## src/rtl/mw_pipe_reg_pkg.sv

```systemverilog
// rtl/mw_pipe_reg_pkg.sv - shared load-type codes, reset constants and Tnew helper for the M/W pipeline register
package mw_pipe_reg_pkg;

  localparam logic [31:0] PC_RESET_DEF  = 32'h0000_3000;
  localparam logic [31:0] NOP_INSTR_DEF = 32'h0000_0000;

  typedef enum logic [2:0] {
    LD_W  = 3'd0,
    LD_B  = 3'd1,
    LD_BU = 3'd2,
    LD_H  = 3'd3,
    LD_HU = 3'd4
  } ld_type_e;

  // One stage of Tnew has elapsed once the instruction reaches W; never goes below zero.
  function automatic logic [1:0] tnew_dec(input logic [1:0] t);
    return (t == 2'd0) ? 2'd0 : t - 2'd1;
  endfunction

endpackage

```

## src/rtl/mw_pipe_reg_if.sv

```systemverilog
// rtl/mw_pipe_reg_if.sv - M-stage inputs, HCU/CP0 controls and W-stage outputs of the M/W pipeline register
interface mw_pipe_reg_if;

  logic        stall;
  logic        req;
  logic [31:0] M_inStr, M_pc, M_ALU_ans, M_MD_date, M_DM_RD, M_CP0_RD;
  logic [2:0]  M_ld_type;
  logic [1:0]  M_tnew;
  logic        M_jump;
  logic        M_valid;
  logic [31:0] W_inStr, W_pc, W_ALU_ans, W_MD_date, W_DM_RD, W_CP0_RD;
  logic [1:0]  W_tnew;
  logic        W_jump;
  logic        W_valid;
`ifdef RETIRE_CNT_EN
  logic [31:0] W_retire_cnt;

  modport master (
    output stall, req, M_inStr, M_pc, M_ALU_ans, M_MD_date, M_DM_RD, M_CP0_RD,
           M_ld_type, M_tnew, M_jump, M_valid,
    input  W_inStr, W_pc, W_ALU_ans, W_MD_date, W_DM_RD, W_CP0_RD,
           W_tnew, W_jump, W_valid, W_retire_cnt
  );
  modport slave (
    input  stall, req, M_inStr, M_pc, M_ALU_ans, M_MD_date, M_DM_RD, M_CP0_RD,
           M_ld_type, M_tnew, M_jump, M_valid,
    output W_inStr, W_pc, W_ALU_ans, W_MD_date, W_DM_RD, W_CP0_RD,
           W_tnew, W_jump, W_valid, W_retire_cnt
  );
`else
  modport master (
    output stall, req, M_inStr, M_pc, M_ALU_ans, M_MD_date, M_DM_RD, M_CP0_RD,
           M_ld_type, M_tnew, M_jump, M_valid,
    input  W_inStr, W_pc, W_ALU_ans, W_MD_date, W_DM_RD, W_CP0_RD,
           W_tnew, W_jump, W_valid
  );
  modport slave (
    input  stall, req, M_inStr, M_pc, M_ALU_ans, M_MD_date, M_DM_RD, M_CP0_RD,
           M_ld_type, M_tnew, M_jump, M_valid,
    output W_inStr, W_pc, W_ALU_ans, W_MD_date, W_DM_RD, W_CP0_RD,
           W_tnew, W_jump, W_valid
  );
`endif

endinterface

```

## src/rtl/mw_pipe_reg_load_ext.sv

```systemverilog
// rtl/mw_pipe_reg_load_ext.sv - combinational sub-word selection and sign/zero extension of a DM read word
module load_ext
  import mw_pipe_reg_pkg::*;
(
  input  logic [31:0] word,
  input  logic [1:0]  off,
  input  logic [2:0]  ld_type,
  output logic [31:0] data
);

  logic [31:0] shifted;
  logic [7:0]  byte_sel;
  logic [15:0] half_sel;

  always_comb begin
    shifted  = word >> {off, 3'b000};
    byte_sel = shifted[7:0];
    // Halfword loads are trapped upstream when misaligned, so only off[1] selects.
    half_sel = off[1] ? word[31:16] : word[15:0];
    case (ld_type)
      LD_B:    data = {{24{byte_sel[7]}}, byte_sel};
      LD_BU:   data = {24'd0, byte_sel};
      LD_H:    data = {{16{half_sel[15]}}, half_sel};
      LD_HU:   data = {16'd0, half_sel};
      default: data = word;
    endcase
  end

endmodule

```

## src/rtl/mw_pipe_reg.sv

```systemverilog
// rtl/mw_pipe_reg.sv - M/W pipeline register with load extension, flush, stall and Tnew countdown
// Optional W_retire_cnt retired-instruction counter when RETIRE_CNT_EN is defined.
module mw_pipe_reg
  import mw_pipe_reg_pkg::*;
#(
  parameter logic [31:0] PC_RESET  = PC_RESET_DEF,
  parameter logic [31:0] NOP_INSTR = NOP_INSTR_DEF
) (
  input  logic         clk,
  input  logic         reset,
  mw_pipe_reg_if.slave mw
);

  logic [31:0] dm_ext;
  logic [31:0] instr_q, pc_q, alu_q, md_q, dm_q, cp0_q;
  logic [1:0]  tnew_q;
  logic        jump_q, valid_q;

  load_ext u_load_ext (
    .word    (mw.M_DM_RD),
    .off     (mw.M_ALU_ans[1:0]),
    .ld_type (mw.M_ld_type),
    .data    (dm_ext)
  );

  always_ff @(posedge clk or negedge reset) begin
    if (!reset) begin
      instr_q <= NOP_INSTR;
      pc_q    <= PC_RESET;
      alu_q   <= 32'd0;
      md_q    <= 32'd0;
      dm_q    <= 32'd0;
      cp0_q   <= 32'd0;
      tnew_q  <= 2'd0;
      jump_q  <= 1'b0;
      valid_q <= 1'b0;
    end else if (mw.req) begin
      // Bubble keeps the M-stage PC so CP0 can still record EPC.
      instr_q <= NOP_INSTR;
      pc_q    <= mw.M_pc;
      alu_q   <= 32'd0;
      md_q    <= 32'd0;
      dm_q    <= 32'd0;
      cp0_q   <= 32'd0;
      tnew_q  <= 2'd0;
      jump_q  <= 1'b0;
      valid_q <= 1'b0;
    end else if (!mw.stall) begin
      instr_q <= mw.M_inStr;
      pc_q    <= mw.M_pc;
      alu_q   <= mw.M_ALU_ans;
      md_q    <= mw.M_MD_date;
      dm_q    <= dm_ext;
      cp0_q   <= mw.M_CP0_RD;
      tnew_q  <= tnew_dec(mw.M_tnew);
      jump_q  <= mw.M_jump;
      valid_q <= mw.M_valid;
    end
  end

  assign mw.W_inStr   = instr_q;
  assign mw.W_pc      = pc_q;
  assign mw.W_ALU_ans = alu_q;
  assign mw.W_MD_date = md_q;
  assign mw.W_DM_RD   = dm_q;
  assign mw.W_CP0_RD  = cp0_q;
  assign mw.W_tnew    = tnew_q;
  assign mw.W_jump    = jump_q;
  assign mw.W_valid   = valid_q;

`ifdef RETIRE_CNT_EN
  logic [31:0] retire_q;

  always_ff @(posedge clk or negedge reset) begin
    if (!reset) begin
      retire_q <= 32'd0;
    end else if (!mw.req && !mw.stall && mw.M_valid) begin
      retire_q <= retire_q + 32'd1;
    end
  end

  assign mw.W_retire_cnt = retire_q;
`endif

endmodule

```

## src/flat_wrapper.sv

```systemverilog
// flat-port wrapper written by rule: the top's interface ports become plain ports
module mw_pipe_reg_flat import mw_pipe_reg_pkg::*;
#(
  parameter logic [31:0] PC_RESET  = PC_RESET_DEF,
  parameter logic [31:0] NOP_INSTR = NOP_INSTR_DEF
)
  (clk, reset, mw_stall, mw_req, mw_M_inStr, mw_M_pc, mw_M_ALU_ans, mw_M_MD_date, mw_M_DM_RD, mw_M_CP0_RD, mw_M_ld_type, mw_M_tnew, mw_M_jump, mw_M_valid, mw_W_inStr, mw_W_pc, mw_W_ALU_ans, mw_W_MD_date, mw_W_DM_RD, mw_W_CP0_RD, mw_W_tnew, mw_W_jump, mw_W_valid);
  mw_pipe_reg_if mw_i ();
  input  logic clk;
  input  logic reset;
  input wire logic [$bits(mw_i.stall)-1:0] mw_stall;
  input wire logic [$bits(mw_i.req)-1:0] mw_req;
  input wire logic [$bits(mw_i.M_inStr)-1:0] mw_M_inStr;
  input wire logic [$bits(mw_i.M_pc)-1:0] mw_M_pc;
  input wire logic [$bits(mw_i.M_ALU_ans)-1:0] mw_M_ALU_ans;
  input wire logic [$bits(mw_i.M_MD_date)-1:0] mw_M_MD_date;
  input wire logic [$bits(mw_i.M_DM_RD)-1:0] mw_M_DM_RD;
  input wire logic [$bits(mw_i.M_CP0_RD)-1:0] mw_M_CP0_RD;
  input wire logic [$bits(mw_i.M_ld_type)-1:0] mw_M_ld_type;
  input wire logic [$bits(mw_i.M_tnew)-1:0] mw_M_tnew;
  input wire logic [$bits(mw_i.M_jump)-1:0] mw_M_jump;
  input wire logic [$bits(mw_i.M_valid)-1:0] mw_M_valid;
  output wire logic [$bits(mw_i.W_inStr)-1:0] mw_W_inStr;
  output wire logic [$bits(mw_i.W_pc)-1:0] mw_W_pc;
  output wire logic [$bits(mw_i.W_ALU_ans)-1:0] mw_W_ALU_ans;
  output wire logic [$bits(mw_i.W_MD_date)-1:0] mw_W_MD_date;
  output wire logic [$bits(mw_i.W_DM_RD)-1:0] mw_W_DM_RD;
  output wire logic [$bits(mw_i.W_CP0_RD)-1:0] mw_W_CP0_RD;
  output wire logic [$bits(mw_i.W_tnew)-1:0] mw_W_tnew;
  output wire logic [$bits(mw_i.W_jump)-1:0] mw_W_jump;
  output wire logic [$bits(mw_i.W_valid)-1:0] mw_W_valid;
  assign mw_i.stall = mw_stall;
  assign mw_i.req = mw_req;
  assign mw_i.M_inStr = mw_M_inStr;
  assign mw_i.M_pc = mw_M_pc;
  assign mw_i.M_ALU_ans = mw_M_ALU_ans;
  assign mw_i.M_MD_date = mw_M_MD_date;
  assign mw_i.M_DM_RD = mw_M_DM_RD;
  assign mw_i.M_CP0_RD = mw_M_CP0_RD;
  assign mw_i.M_ld_type = mw_M_ld_type;
  assign mw_i.M_tnew = mw_M_tnew;
  assign mw_i.M_jump = mw_M_jump;
  assign mw_i.M_valid = mw_M_valid;
  assign mw_W_inStr = mw_i.W_inStr;
  assign mw_W_pc = mw_i.W_pc;
  assign mw_W_ALU_ans = mw_i.W_ALU_ans;
  assign mw_W_MD_date = mw_i.W_MD_date;
  assign mw_W_DM_RD = mw_i.W_DM_RD;
  assign mw_W_CP0_RD = mw_i.W_CP0_RD;
  assign mw_W_tnew = mw_i.W_tnew;
  assign mw_W_jump = mw_i.W_jump;
  assign mw_W_valid = mw_i.W_valid;
  mw_pipe_reg #(.PC_RESET(PC_RESET), .NOP_INSTR(NOP_INSTR)) u_core (.clk(clk), .reset(reset), .mw(mw_i));
endmodule
```

## config.mk

```make
export PLATFORM = asap7
export DESIGN_NAME = mw_pipe_reg_flat
export DESIGN_NICKNAME = d
export VERILOG_FILES = /design/src/rtl/mw_pipe_reg_pkg.sv /design/src/rtl/mw_pipe_reg_if.sv /design/src/rtl/mw_pipe_reg_load_ext.sv /design/src/rtl/mw_pipe_reg.sv /design/src/flat_wrapper.sv
export SDC_FILE = /design/constraint.sdc
export NUM_CORES = 1
export LEC_CHECK = 0
export ABC_AREA = 1
export BUFFER_PORTS_ARGS = -buffer_cell BUFx2_ASAP7_75t_R
export CAP_MARGIN = 30
export CORE_MARGIN = 1.5
export CORE_UTILIZATION = 46
export CORNER = BC
export CTS_CLUSTER_DIAMETER = 20
export DETAILED_ROUTE_END_ITERATION = 10
export GPL_TIMING_DRIVEN = 0
export MAX_ROUTING_LAYER = M5
export PLACE_DENSITY = 0.72
export SLEW_MARGIN = 30
export SYNTH_ARGS = -nofsm -noshare
export SYNTH_HDL_FRONTEND = slang
export SYNTH_SLANG_ARGS = --single-unit
```

## constraint.sdc

```tcl
# times in ps, capacitances in fF
create_clock -name clk -period 460 [get_ports clk]
set_clock_uncertainty 15 [all_clocks]
set_input_delay 92 -clock clk [delete_from_list [all_inputs] [get_ports clk]]
set_output_delay 92 -clock clk [all_outputs]
set_load 2 [all_outputs]
```

==> flow_summary.ini, run 1 <==
[worst_setup_path]
path_delay_family = flip-flops
slowest_stage = DFFASRHQNx1_ASAP7_75t_R
worstPathBufferInverterCount = 2
worstSetupPathType = reg2out
end_kind = output port
crit_path_start_kind = flip-flop
timing.critical_path.arrival_ps = 135
cpPeakStageDelay_ps = 40
crit_path_cell_trace = INVx1 -> BUFx2
required_ps = 353
crit_fanout = 2

[timing]
worst_slew_pin_slew_ps = 150
holdWs_ps = 12.1
timing.fmax_ghz = 4.13
finalHoldViolCount = 0
tns_ps = 0
finalCriticalPeriod_ps = 242
rsz0062_at_grt = no
final-setup-viol-count = 0
maxSlewViolCount = 0
layout_worst_path_cycle_share_pct = 52.7
relative_max_transition_margin_pct = 53.2

[status]
status = complete, no violations

[routing]
drt-wirelength-per-cell_microns = 2.27
drt_wl_total_microns = 3680
routed_via_density = 6.43
m4_length_microns = 539
detailroute.wirelength.m3_microns = 1600
antenna_violating_nets_post_route = 0
dr_drc_count = 0
routed-via-count = 10400
firstDrtPassIters = 3
drt-m2-wl_microns = 1280
routed.top_layer = M5
dr.first_iter.drc_count = 160

[global_route]
grt_first_pass_wirelength_microns = 5500
maximum_number_of_pins_on_one_net_before_global_route_repair = 77
globalRouteOverflowTotal = 0
number_of_global_route_vias_before_repair = 9374
global_route.usage.total_pct = 14.3

[clock_tree]
tritoncts = built
cts-htree-levels = 4
clkTransAtPathRegs_ps = 16
post_cts.repair.setup_buffers = 0
cts.root.buffer_cell = BUFx4_ASAP7_75t_R
sink_count_of_the_clock_tree = 196
worst_skew_pair.late_latency_ps = 61
postCtsHoldBufs = 0
post_cts_resized = 0
cts_inserted_buffers = 17
max-clock-path-buffers = 2

[logic_synthesis]
syn-cell-area_sq_um = 133
avg_inst_size_synth_sq_um = 0.152
synth-compound-area-share_pct = 21.7
synth_largest_type_area_fraction_pct = 55.8
synth_seq_cells = 196
synth.yosys.seq_area_share_pct = 55.8
yosys_warnings = 1
post_synth_fa_ha_maj_area_fraction_pct = 0
post-synth-top-count-cell = INVx1_ASAP7_75t_R
synth_common_cells = 212 x INVx1_ASAP7_75t_R, 196 x DFFASRHQNx1_ASAP7_75t_R, 130 x AO22x1_ASAP7_75t_R, 77 x NAND2x1_ASAP7_75t_R, 51 x OAI21x1_ASAP7_75t_R
dominantRegCellSynth = DFFASRHQNx1_ASAP7_75t_R
synth_xor_area_share_pct = 0
simple_gate_fraction_of_synth_area_pct = 12.0
async_reset_ff_share_pct = 100
post_synth_num_cell_types = 26
largest_family_of_logic_cells_by_synthesized_area = compound AO/OA/AOI/OAI gates
synth_largest_area_cell = DFFASRHQNx1_ASAP7_75t_R
postSynthCellCount = 874
top_cells_by_area_in_the_synthesized_netlist = DFFASRHQNx1_ASAP7_75t_R 56%, AO22x1_ASAP7_75t_R 13%, INVx1_ASAP7_75t_R 7.0%

[floorplanning]
core_area_sq_um = 284
io-pin-count = 399
die_outline_area_sq_um = 400
die_h_microns = 20.0
core.rowCount = 62
fp.dieW_microns = 20.0
initial_core_util_pct = 46.9

[power]
cellPowerDensity_nw_per_um2 = 7160
total_power_uw = 1290
p_leak_uw = 0.0781
power.ir.vdd_worst_mv = 2.72

[final_layout]
syn_to_final_growth_pct = 35.3
nets = 1689
ff_latch_area_sq_um = 74.3
multi_input_comb_area_sq_um = 44.8
final_layout_size_suffix_gt1_share_pct = 36.6
final_cell_count_no_fill = 1620
filler_cell_count = 1580
antennaDiodeCount = 0

[placed_design]
dpl.cell_count = 1591
port_buffer_count = 396
dp.final_hpwl_microns = 3010
gp_congestion = 0.679

[min_path]
timing.hold.worst.class = in2async

[job]
drv_cap = 0
## worst register-to-register path: stages (launching register included)
cell and delay, ps:
DFFASRHQNx1_ASAP7_75t_R 41, INVx1_ASAP7_75t_R 10, AND2x2_ASAP7_75t_R 15, AO21x1_ASAP7_75t_R 11
## path summary, 6_finish.rpt
check | start | endpoint | slack (ps) | cells past startpoint
min in group clk | mw_M_pc[18] | u_core.mw.W_pc[18] | 23 | 2
worst min register to register | u_core.mw.W_tnew[0] | u_core.mw.W_tnew[0] | 31 | 2
worst min-delay path | reset | u_core.mw.W_CP0_RD[30] | 12 | 1
max in group asynchronous | reset | u_core.mw.W_pc[13] | 300 | 2
worst max-delay path | u_core.mw.W_DM_RD[18] | mw_W_DM_RD[18] | 218 | 2
worst max register to register | u_core.mw.W_pc[2] | u_core.mw.W_pc[2] | 355 | 3
## logic make-up after synthesis
kind of cell | Yosys count
and+or+nand+nor | 168
DFF | 196
buffers and inverters | 267
AOI/OAI and AO/OA | 242
other | 1
## registers in the layout, summed over array words and instances, names as in the netlist
signal and flops:
u_core.mw.W_inStr 32, u_core.mw.W_valid 1, u_core.mw.W_ALU_ans 32, u_core.mw.W_tnew 2, u_core.mw.W_CP0_RD 32, u_core.mw.W_pc 32, u_core.mw.W_MD_date 32, u_core.mw.W_jump 1
u_core.mw.W_DM_RD 32
## cell usage in the layout (no fill, tap or decap)
cell type                 Yosys  layout
NAND3x1_ASAP7_75t_R           1       1
OA21x2_ASAP7_75t_R            7       7
DFFASRHQNx1_ASAP7_75t_R     196     196
AND3x1_ASAP7_75t_R           23      23
INVx4_ASAP7_75t_R             0       1
NAND2x1_ASAP7_75t_R          77      77
AND2x2_ASAP7_75t_R           41      41
INVx5_ASAP7_75t_R             0       4
NOR2x1_ASAP7_75t_R            8       8
NAND2x2_ASAP7_75t_R          14      14
INVx3_ASAP7_75t_R             1       2
INVx1_ASAP7_75t_R           212     212
BUFx8_ASAP7_75t_R             0       1
TIEHIx1_ASAP7_75t_R           1     196
OAI21x1_ASAP7_75t_R          51      51
NOR3x2_ASAP7_75t_R            1       1
AOI21x1_ASAP7_75t_R           9       9
AOI211x1_ASAP7_75t_R          1       1
AO22x1_ASAP7_75t_R          130     130
BUFx12f_ASAP7_75t_R           1       1
BUFx16f_ASAP7_75t_R           0       2
BUFx6f_ASAP7_75t_R            1       2
BUFx2_ASAP7_75t_R            47     443
AO21x1_ASAP7_75t_R           42      42
BUFx5_ASAP7_75t_R             1       1
BUFx3_ASAP7_75t_R             2       2
CKINVDCx5p33_ASAP7_75t_R      0       2
BUFx10_ASAP7_75t_R            1      17
NOR2x2_ASAP7_75t_R            3       3
AO32x1_ASAP7_75t_R            2       2
BUFx12_ASAP7_75t_R            1       3
BUFx4_ASAP7_75t_R             0       1
## where the power goes
part | total (uW) | switching (uW) | leakage [uW] | internal (uW)
combinational | 298 | 170 | 0.0524 | 128
sequential | 495 | 11.7 | 0.0212 | 483
clock | 497 | 237 | 0.00449 | 260
## per-layer routing
metal  GRT usage, %  vias to the layer above
M6                -                        0
M4             5.93                      238
M7                -                        -
M2             23.9                     5562
M3             19.9                      823
M5             4.66                        0
M1                -                     3791
## final cells by class
type                    instances  share of cell area [%]
plain buffers                  54                    2.53
clock buffers                  21                    2.27
clock inverters                 8                   0.672
inverters                     213                    5.19
multi-input cells             410                    24.9
flip-flops and latches        196                    41.3
well taps                     124                    2.01
tie cells                     196                    4.76
repair buffers                398                    16.4
## per-stage QoR
step,utilization (%),instance area (sq um),worst slack (ps)
final,63.4,180,218
after floorplan,-,142,202
after CTS,63.4,180,215
after detailed placement,61.6,175,178
after global placement,61.3,174,11.1
after global routing,63.4,180,209
(Power assumes the default switching activity.)
==> run 2, diff against run 1 <==
--- a/config.mk
+++ b/config.mk
@@ -5,7 +5,7 @@
 export SDC_FILE = /design/constraint.sdc
 export NUM_CORES = 1
 export LEC_CHECK = 0
-export ABC_AREA = 1
+export ABC_AREA = 0
 export BUFFER_PORTS_ARGS = -buffer_cell BUFx2_ASAP7_75t_R
 export CAP_MARGIN = 30
 export CORE_MARGIN = 1.5
@@ -15,7 +15,7 @@
 export DETAILED_ROUTE_END_ITERATION = 10
 export GPL_TIMING_DRIVEN = 0
 export MAX_ROUTING_LAYER = M5
-export PLACE_DENSITY = 0.72
+export PLACE_DENSITY = 0.73
 export SLEW_MARGIN = 30
 export SYNTH_ARGS = -nofsm -noshare
 export SYNTH_HDL_FRONTEND = slang
==> constraint.sdc (replaced) <==
# times in ps, capacitances in fF
create_clock -name clk -period 200 [get_ports clk]
set_clock_uncertainty 15 [all_clocks]
set_input_delay 40 -clock clk [delete_from_list [all_inputs] [get_ports clk]]
set_output_delay 40 -clock clk [all_outputs]
set_load 2 [all_outputs]
==> run 2 against run 1 <==
Global-route usage is 1.8 points higher. Non-clock buffer count is 438 higher. Synthesized area is 9.8% higher. Clock power is 130% higher. Power grew to 2.6 times the previous value. Sequential power is 130% higher. Worst setup slack worse by 210 ps. First-iteration DRC count is 49% higher. Synthesized cell count is 24% higher. Critical path type unchanged. Critical endpoint is now mw_W_DM_RD[24]. Largest power group unchanged.
==> flow_summary.ini, run 2 <==
[status]
status = complete, no violations

[placed_design]
gp_congestion = 0.623
dp.final_hpwl_microns = 3220
dp_slack_ps = -31.3
port_buffer_count = 395

[logic_synthesis]
synth_largest_area_cell = DFFASRHQNx1_ASAP7_75t_R
postSynthCellCount = 1082
dominantRegCellSynth = DFFASRHQNx1_ASAP7_75t_R
yosys_warnings = 1
synth_seq_cells = 196
post_synth_num_cell_types = 26
async_reset_ff_share_pct = 100
synth_common_cells = 272 x AND2x2_ASAP7_75t_R, 212 x INVx1_ASAP7_75t_R, 196 x DFFASRHQNx1_ASAP7_75t_R, 171 x AO21x1_ASAP7_75t_R, 65 x BUFx2_ASAP7_75t_R
post-synth-top-count-cell = AND2x2_ASAP7_75t_R
avg_inst_size_synth_sq_um = 0.135
synth.yosys.seq_area_share_pct = 50.8
syn-cell-area_sq_um = 146
top_cells_by_area_in_the_synthesized_netlist = DFFASRHQNx1_ASAP7_75t_R 51%, AND2x2_ASAP7_75t_R 16%, AO21x1_ASAP7_75t_R 10%
synth_largest_type_area_fraction_pct = 50.8

[routing]
antenna_violating_nets_post_route = 0
dr_drc_count = 0
routed_via_density = 6.12
dr.first_iter.drc_count = 238
drt_wl_total_microns = 4560
routed-via-count = 13800
firstDrtPassIters = 4
drt-wirelength-per-cell_microns = 2.02

[final_layout]
layout.cells.most_common_list = 877 x BUFx2_ASAP7_75t_R, 271 x AND2x2_ASAP7_75t_R, 212 x INVx1_ASAP7_75t_R
nets = 2317
antennaDiodeCount = 0
multi_input_comb_area_sq_um = 56.8
ff_latch_area_sq_um = 74.3
final_layout_size_suffix_gt1_share_pct = 57.4
filler_cell_count = 1490
fin_util_pct = 72.1
layout_commonest_cell = BUFx2_ASAP7_75t_R
syn_to_final_growth_pct = 53.8

[floorplanning]
die_outline_area_sq_um = 434
core.rowCount = 65
die_h_microns = 20.8
fp.dieW_microns = 20.8
core_area_sq_um = 312
initial_core_util_pct = 46.9
io-pin-count = 399

[min_path]
worst_hold_path.endpoint = u_core.mw.W_DM_RD[14]
hp_start = mw_M_DM_RD[14]
timing.hold.worst.class = in2reg
hold_path_depth = 5

[timing]
finalHoldViolCount = 0
timing.fmax_ghz = 5.14
setup_slack_ps = 5.46
final-setup-viol-count = 0
tns_ps = 0
holdWs_ps = 2.89
layout_worst_path_cycle_share_pct = 97.3
finalCriticalPeriod_ps = 195
maxSlewViolCount = 0
worst_slew_pin_slew_ps = 114
relative_max_transition_margin_pct = 64.5

[worst_setup_path]
r2r_end = u_core.mw.W_pc[24]
crit_path_cell_trace = INVx1 -> BUFx2
crit_fanout = 2
timing.critical_path.arrival_ps = 140
timing.reg2reg.worst_path_depth = 4
crit_path_start_kind = flip-flop
end_kind = output port
required_ps = 145
cpPeakStageDelay_ps = 48
worst_r2r_src = u_core.mw.W_pc[24]
worstPathBufferInverterCount = 2
path_delay_family = flip-flops
slowest_stage = DFFASRHQNx1_ASAP7_75t_R
ff2ff_setup_slack_ps = 76
worstSetupPathType = reg2out

[clock_tree]
clkTransAtPathRegs_ps = 16
sink_count_of_the_clock_tree = 196
cts.root.buffer_cell = BUFx4_ASAP7_75t_R
max-clock-path-buffers = 2
worst_skew_pair.late_latency_ps = 63
cts_inserted_buffers = 17
cts-htree-levels = 4
tritoncts = built

[global_route]
maximum_number_of_pins_on_one_net_before_global_route_repair = 67
global_route.usage.total_pct = 16.1
globalRouteOverflowTotal = 0
grt_first_pass_wirelength_microns = 6810
number_of_global_route_vias_before_repair = 12900

[power]
p_leak_uw = 0.114
total_power_uw = 3320
power.ir.vdd_worst_mv = 6.08
cellPowerDensity_nw_per_um2 = 14800

[job]
drv_cap = 0
run 2: changes by cell type after synthesis, moves of 16 or more:
cell / previous run / this run
AND2x2_ASAP7_75t_R: 41 / 272
AO22x1_ASAP7_75t_R: 130 / 0
AO21x1_ASAP7_75t_R: 42 / 171
OAI21x1_ASAP7_75t_R: 51 / 0
NAND2x1_ASAP7_75t_R: 77 / 49
OA211x2_ASAP7_75t_R: 0 / 20
BUFx2_ASAP7_75t_R: 47 / 65
AOI221x1_ASAP7_75t_R: 0 / 16
run 2: cell families after synthesis:
logic type,share of synthesized area (%)
flops,50.8
buf+inv,10.3
compound gates,16.9
other cells,0.0299
xor+xnor,0.110
fa+ha+maj,0.0898
simple gates,21.7
run 2: through the flow:
step                cells  cell area [sq um]
detailed placement   1804                188
CTS                  2204                220
global route         2256                225
global placement     1802                188
floorplan            1277                155
finish               2256                225
run 2: report_power, final:
| part | switching [uW] | total (uW) | internal, uW |
|---|---|---|---|
| Clock | 556 | 1160 | 603 |
| Sequential | 36.5 | 1150 | 1110 |
| Combinational | 478 | 1010 | 531 |
| Total | 1070 | 3320 | 2250 |
run 2: final cells by class:
| type | count | share of cell area (%) |
|---|---|---|
| Tie cell | 196 | 3.81 |
| Clock buffer | 22 | 1.85 |
| Timing Repair Buffer | 818 | 27.0 |
| Clock inverter | 9 | 0.461 |
| Buffer | 72 | 2.69 |
| Inverter | 213 | 4.16 |
| Multi-Input combinational cell | 600 | 25.3 |
| Sequential cell | 196 | 33.1 |
| Tap cell | 130 | 1.69 |
run 2: routing by layer:
metal	part of all wire [%]	vias up	wire [microns]	GRT usage, %
M1	-	5192	-	-
M2	33	7210	1510	26.2
M3	48	1149	2180	25.3
M4	13	266	577	4.33
M5	6.5	0	296	4.61
M6	0	0	0	-
M7	0	-	0	-
run 2: repair_timing:
| item | CTS | global route |
|---|---|---|
| resized for setup | 0 | 1 |
| setup endpoints to repair | 0 | 3 |
| hold endpoints to repair | 261 | 30 |
| setup buffers | 0 | 2 |
| hold buffers | 369 | 48 |
run 2: worst max path at each step:
stage | start | to | cells past startpoint
2_1_floorplan | mw_M_ALU_ans[1] | u_core.mw.W_DM_RD[30] | 7
3_3_place_gp | reset | u_core.mw.W_pc[13] | 1
3_5_place_dp | mw_M_ALU_ans[1] | u_core.mw.W_DM_RD[29] | 8
4_1_cts | u_core.mw.W_DM_RD[6] | mw_W_DM_RD[6] | 2
5_1_grt | u_core.mw.W_DM_RD[24] | mw_W_DM_RD[24] | 2
6_report | u_core.mw.W_DM_RD[24] | mw_W_DM_RD[24] | 2
run 2: tightest hold or removal path, delay by kind of cell:
family	cells	cell delay (ps)
AOI/OAI and AO/OA	2	25
buffers and inverters	3	29
==> run 3, diff against run 2 <==
--- a/config.mk
+++ b/config.mk
@@ -5,7 +5,7 @@
 export SDC_FILE = /design/constraint.sdc
 export NUM_CORES = 1
 export LEC_CHECK = 0
-export ABC_AREA = 0
+export ABC_AREA = 1
 export BUFFER_PORTS_ARGS = -buffer_cell BUFx2_ASAP7_75t_R
 export CAP_MARGIN = 30
 export CORE_MARGIN = 1.5
@@ -15,8 +15,8 @@
 export DETAILED_ROUTE_END_ITERATION = 10
 export GPL_TIMING_DRIVEN = 0
 export MAX_ROUTING_LAYER = M5
-export PLACE_DENSITY = 0.73
-export SLEW_MARGIN = 30
+export PLACE_DENSITY = 0.75
+export SLEW_MARGIN = 25
 export SYNTH_ARGS = -nofsm -noshare
 export SYNTH_HDL_FRONTEND = slang
 export SYNTH_SLANG_ARGS = --single-unit
==> run 3 against run 2 <==
Register-to-register slack worse by 2 ps. Power grew 1.4%. First-iteration DRC count grew 86%. Largest power group unchanged. Critical path type unchanged. Clock power rose by 6%. Sequential share of layout area is 0.58 points higher. Final cell count fell by 3.6%. Combinational power hardly changed. Hold slack got worse by 0.65 ps. Critical endpoint is now mw_W_CP0_RD[15].
==> flow_summary.ini, run 3 (synthesis results as in run 1) <==
[routing]
drt-wirelength-per-cell_microns = 2.48
routed-via-count = 14200
detailroute.wirelength.m3_microns = 2710
antenna_violating_nets_post_route = 0
firstDrtPassIters = 5
m4_length_microns = 872
drt-m2-wl_microns = 1500
routed_via_density = 6.53
dr.first_iter.drc_count = 442
dr_drc_count = 0
drt_wl_total_microns = 5400

[floorplanning]
die_h_microns = 20.0
fp.dieW_microns = 20.0
die_outline_area_sq_um = 400
initial_core_util_pct = 46.9
core.rowCount = 62
io-pin-count = 399
core_area_sq_um = 284

[clock_tree]
post_cts.repair.setup_buffers = 0
worst_skew_pair.late_latency_ps = 64
clkTransAtPathRegs_ps = 14
cts_inserted_buffers = 17
postCtsHoldBufs = 325
post_cts_resized = 0
max-clock-path-buffers = 2
cts-htree-levels = 4
sink_count_of_the_clock_tree = 196
tritoncts = built
cts.root.buffer_cell = BUFx4_ASAP7_75t_R

[final_layout]
final_layout_size_suffix_gt1_share_pct = 53.8
antennaDiodeCount = 0
ff_latch_area_sq_um = 74.3
nets = 2240
filler_cell_count = 1047
layout_commonest_cell = BUFx2_ASAP7_75t_R
multi_input_comb_area_sq_um = 44.8
layout.cells.most_common_list = 994 x BUFx2_ASAP7_75t_R, 212 x INVx1_ASAP7_75t_R, 196 x DFFASRHQNx1_ASAP7_75t_R, 196 x TIEHIx1_ASAP7_75t_R, 130 x AO22x1_ASAP7_75t_R
fin_util_pct = 77.8
syn_to_final_growth_pct = 66.0

[global_route]
maximum_number_of_pins_on_one_net_before_global_route_repair = 73
grt_first_pass_wirelength_microns = 6580
global_route.usage.total_pct = 17.0
number_of_global_route_vias_before_repair = 11500
globalRouteOverflowTotal = 0

[worst_setup_path]
timing.critical_path.arrival_ps = 142
crit_fanout = 2
crit_path_cell_trace = INVx1 -> BUFx2
end_kind = output port
worstSetupPathType = reg2out
crit_path_start_kind = flip-flop
required_ps = 145
cpPeakStageDelay_ps = 45
slowest_stage = DFFASRHQNx1_ASAP7_75t_R

[power]
total_power_uw = 3360
cellPowerDensity_nw_per_um2 = 15200
p_leak_uw = 0.104
power.ir.vdd_worst_mv = 7.52

[job]
drv_cap = 0

[timing]
tns_ps = 0
maxSlewViolCount = 0
layout_worst_path_cycle_share_pct = 98.7
holdWs_ps = 2.24
final-setup-viol-count = 0
finalHoldViolCount = 0
timing.fmax_ghz = 5.07
worst_slew_pin_slew_ps = 214
relative_max_transition_margin_pct = 33.2
finalCriticalPeriod_ps = 197

[status]
status = complete, no violations

[placed_design]
gp_congestion = 0.667
port_buffer_count = 396
dp.final_hpwl_microns = 3050

[min_path]
timing.hold.worst.class = in2reg
## run 3: cell count changes in the layout (fill, tap and decap cells not counted), moves of 11 or more
| cell | delta |
|---|---|
| AND2x2_ASAP7_75t_R | -230 |
| AND3x1_ASAP7_75t_R | -11 |
| AO21x1_ASAP7_75t_R | -129 |
| AO22x1_ASAP7_75t_R | +130 |
| AOI221x1_ASAP7_75t_R | -16 |
| BUFx2_ASAP7_75t_R | +117 |
| NAND2x1_ASAP7_75t_R | +28 |
| NAND2x2_ASAP7_75t_R | +14 |
| OA211x2_ASAP7_75t_R | -20 |
| OAI21x1_ASAP7_75t_R | +51 |
## run 3: cell type report
class | count | share of cell area, %
Timing Repair Buffer | 949 | 31.6
Multi-Input combinational cell | 410 | 20.3
Sequential cell | 196 | 33.6
Clock inverter | 10 | 0.667
Tie cell | 196 | 3.88
Clock buffer | 22 | 1.93
Inverter | 213 | 4.23
Buffer | 54 | 2.15
Tap cell | 124 | 1.64
## run 3: through the flow
step / setup WS (ps) / cells / area [sq um]
floorplan: -5.74 / 1069 / 142
global placement: -191 / 1589 / 174
detailed placement: -34.2 / 1591 / 175
CTS: 6.38 / 1948 / 204
global route: -2.72 / 2174 / 221
finish: 2.70 / 2174 / 221
## run 3: worst max-delay path, delay by kind of cell, from the launching register on
| kind | cells | cell delay, ps |
|---|---|---|
| DFF | 1 | 45 |
| buffers and inverters | 2 | 32 |
## run 3: worst paths after layout
kind                            depth (start not counted)                       to  slack [ps]                   start
worst max register to register                          4       u_core.mw.W_pc[25]          73      u_core.mw.W_pc[25]
worst min-delay path                                    6     u_core.mw.W_DM_RD[1]           2           mw_M_DM_RD[1]
worst min register to register                          2   u_core.mw.W_ALU_ans[1]          32  u_core.mw.W_ALU_ans[1]
worst max-delay path                                    2          mw_W_CP0_RD[15]           3  u_core.mw.W_CP0_RD[15]
min in group asynchronous                               5    u_core.mw.W_inStr[15]           6                   reset
max in group asynchronous                               5  u_core.mw.W_ALU_ans[14]          76                   reset
## run 3: where the power goes
part | internal (uW) | switching (uW) | leakage, uW
Sequential | 1110 | 32.9 | 0.0212
Combinational | 483 | 502 | 0.0777
Clock | 630 | 603 | 0.00485
## run 3: metal layers
metal  GRT usage (%)  vias up  share of wire [%]
M1                 -     4896                  -
M2              27.1     7322                 28
M3              25.6     1683                 50
M4              5.99      291                 16
M5              5.72        0                6.0
M6                 -        0                  0
M7                 -        -                  0
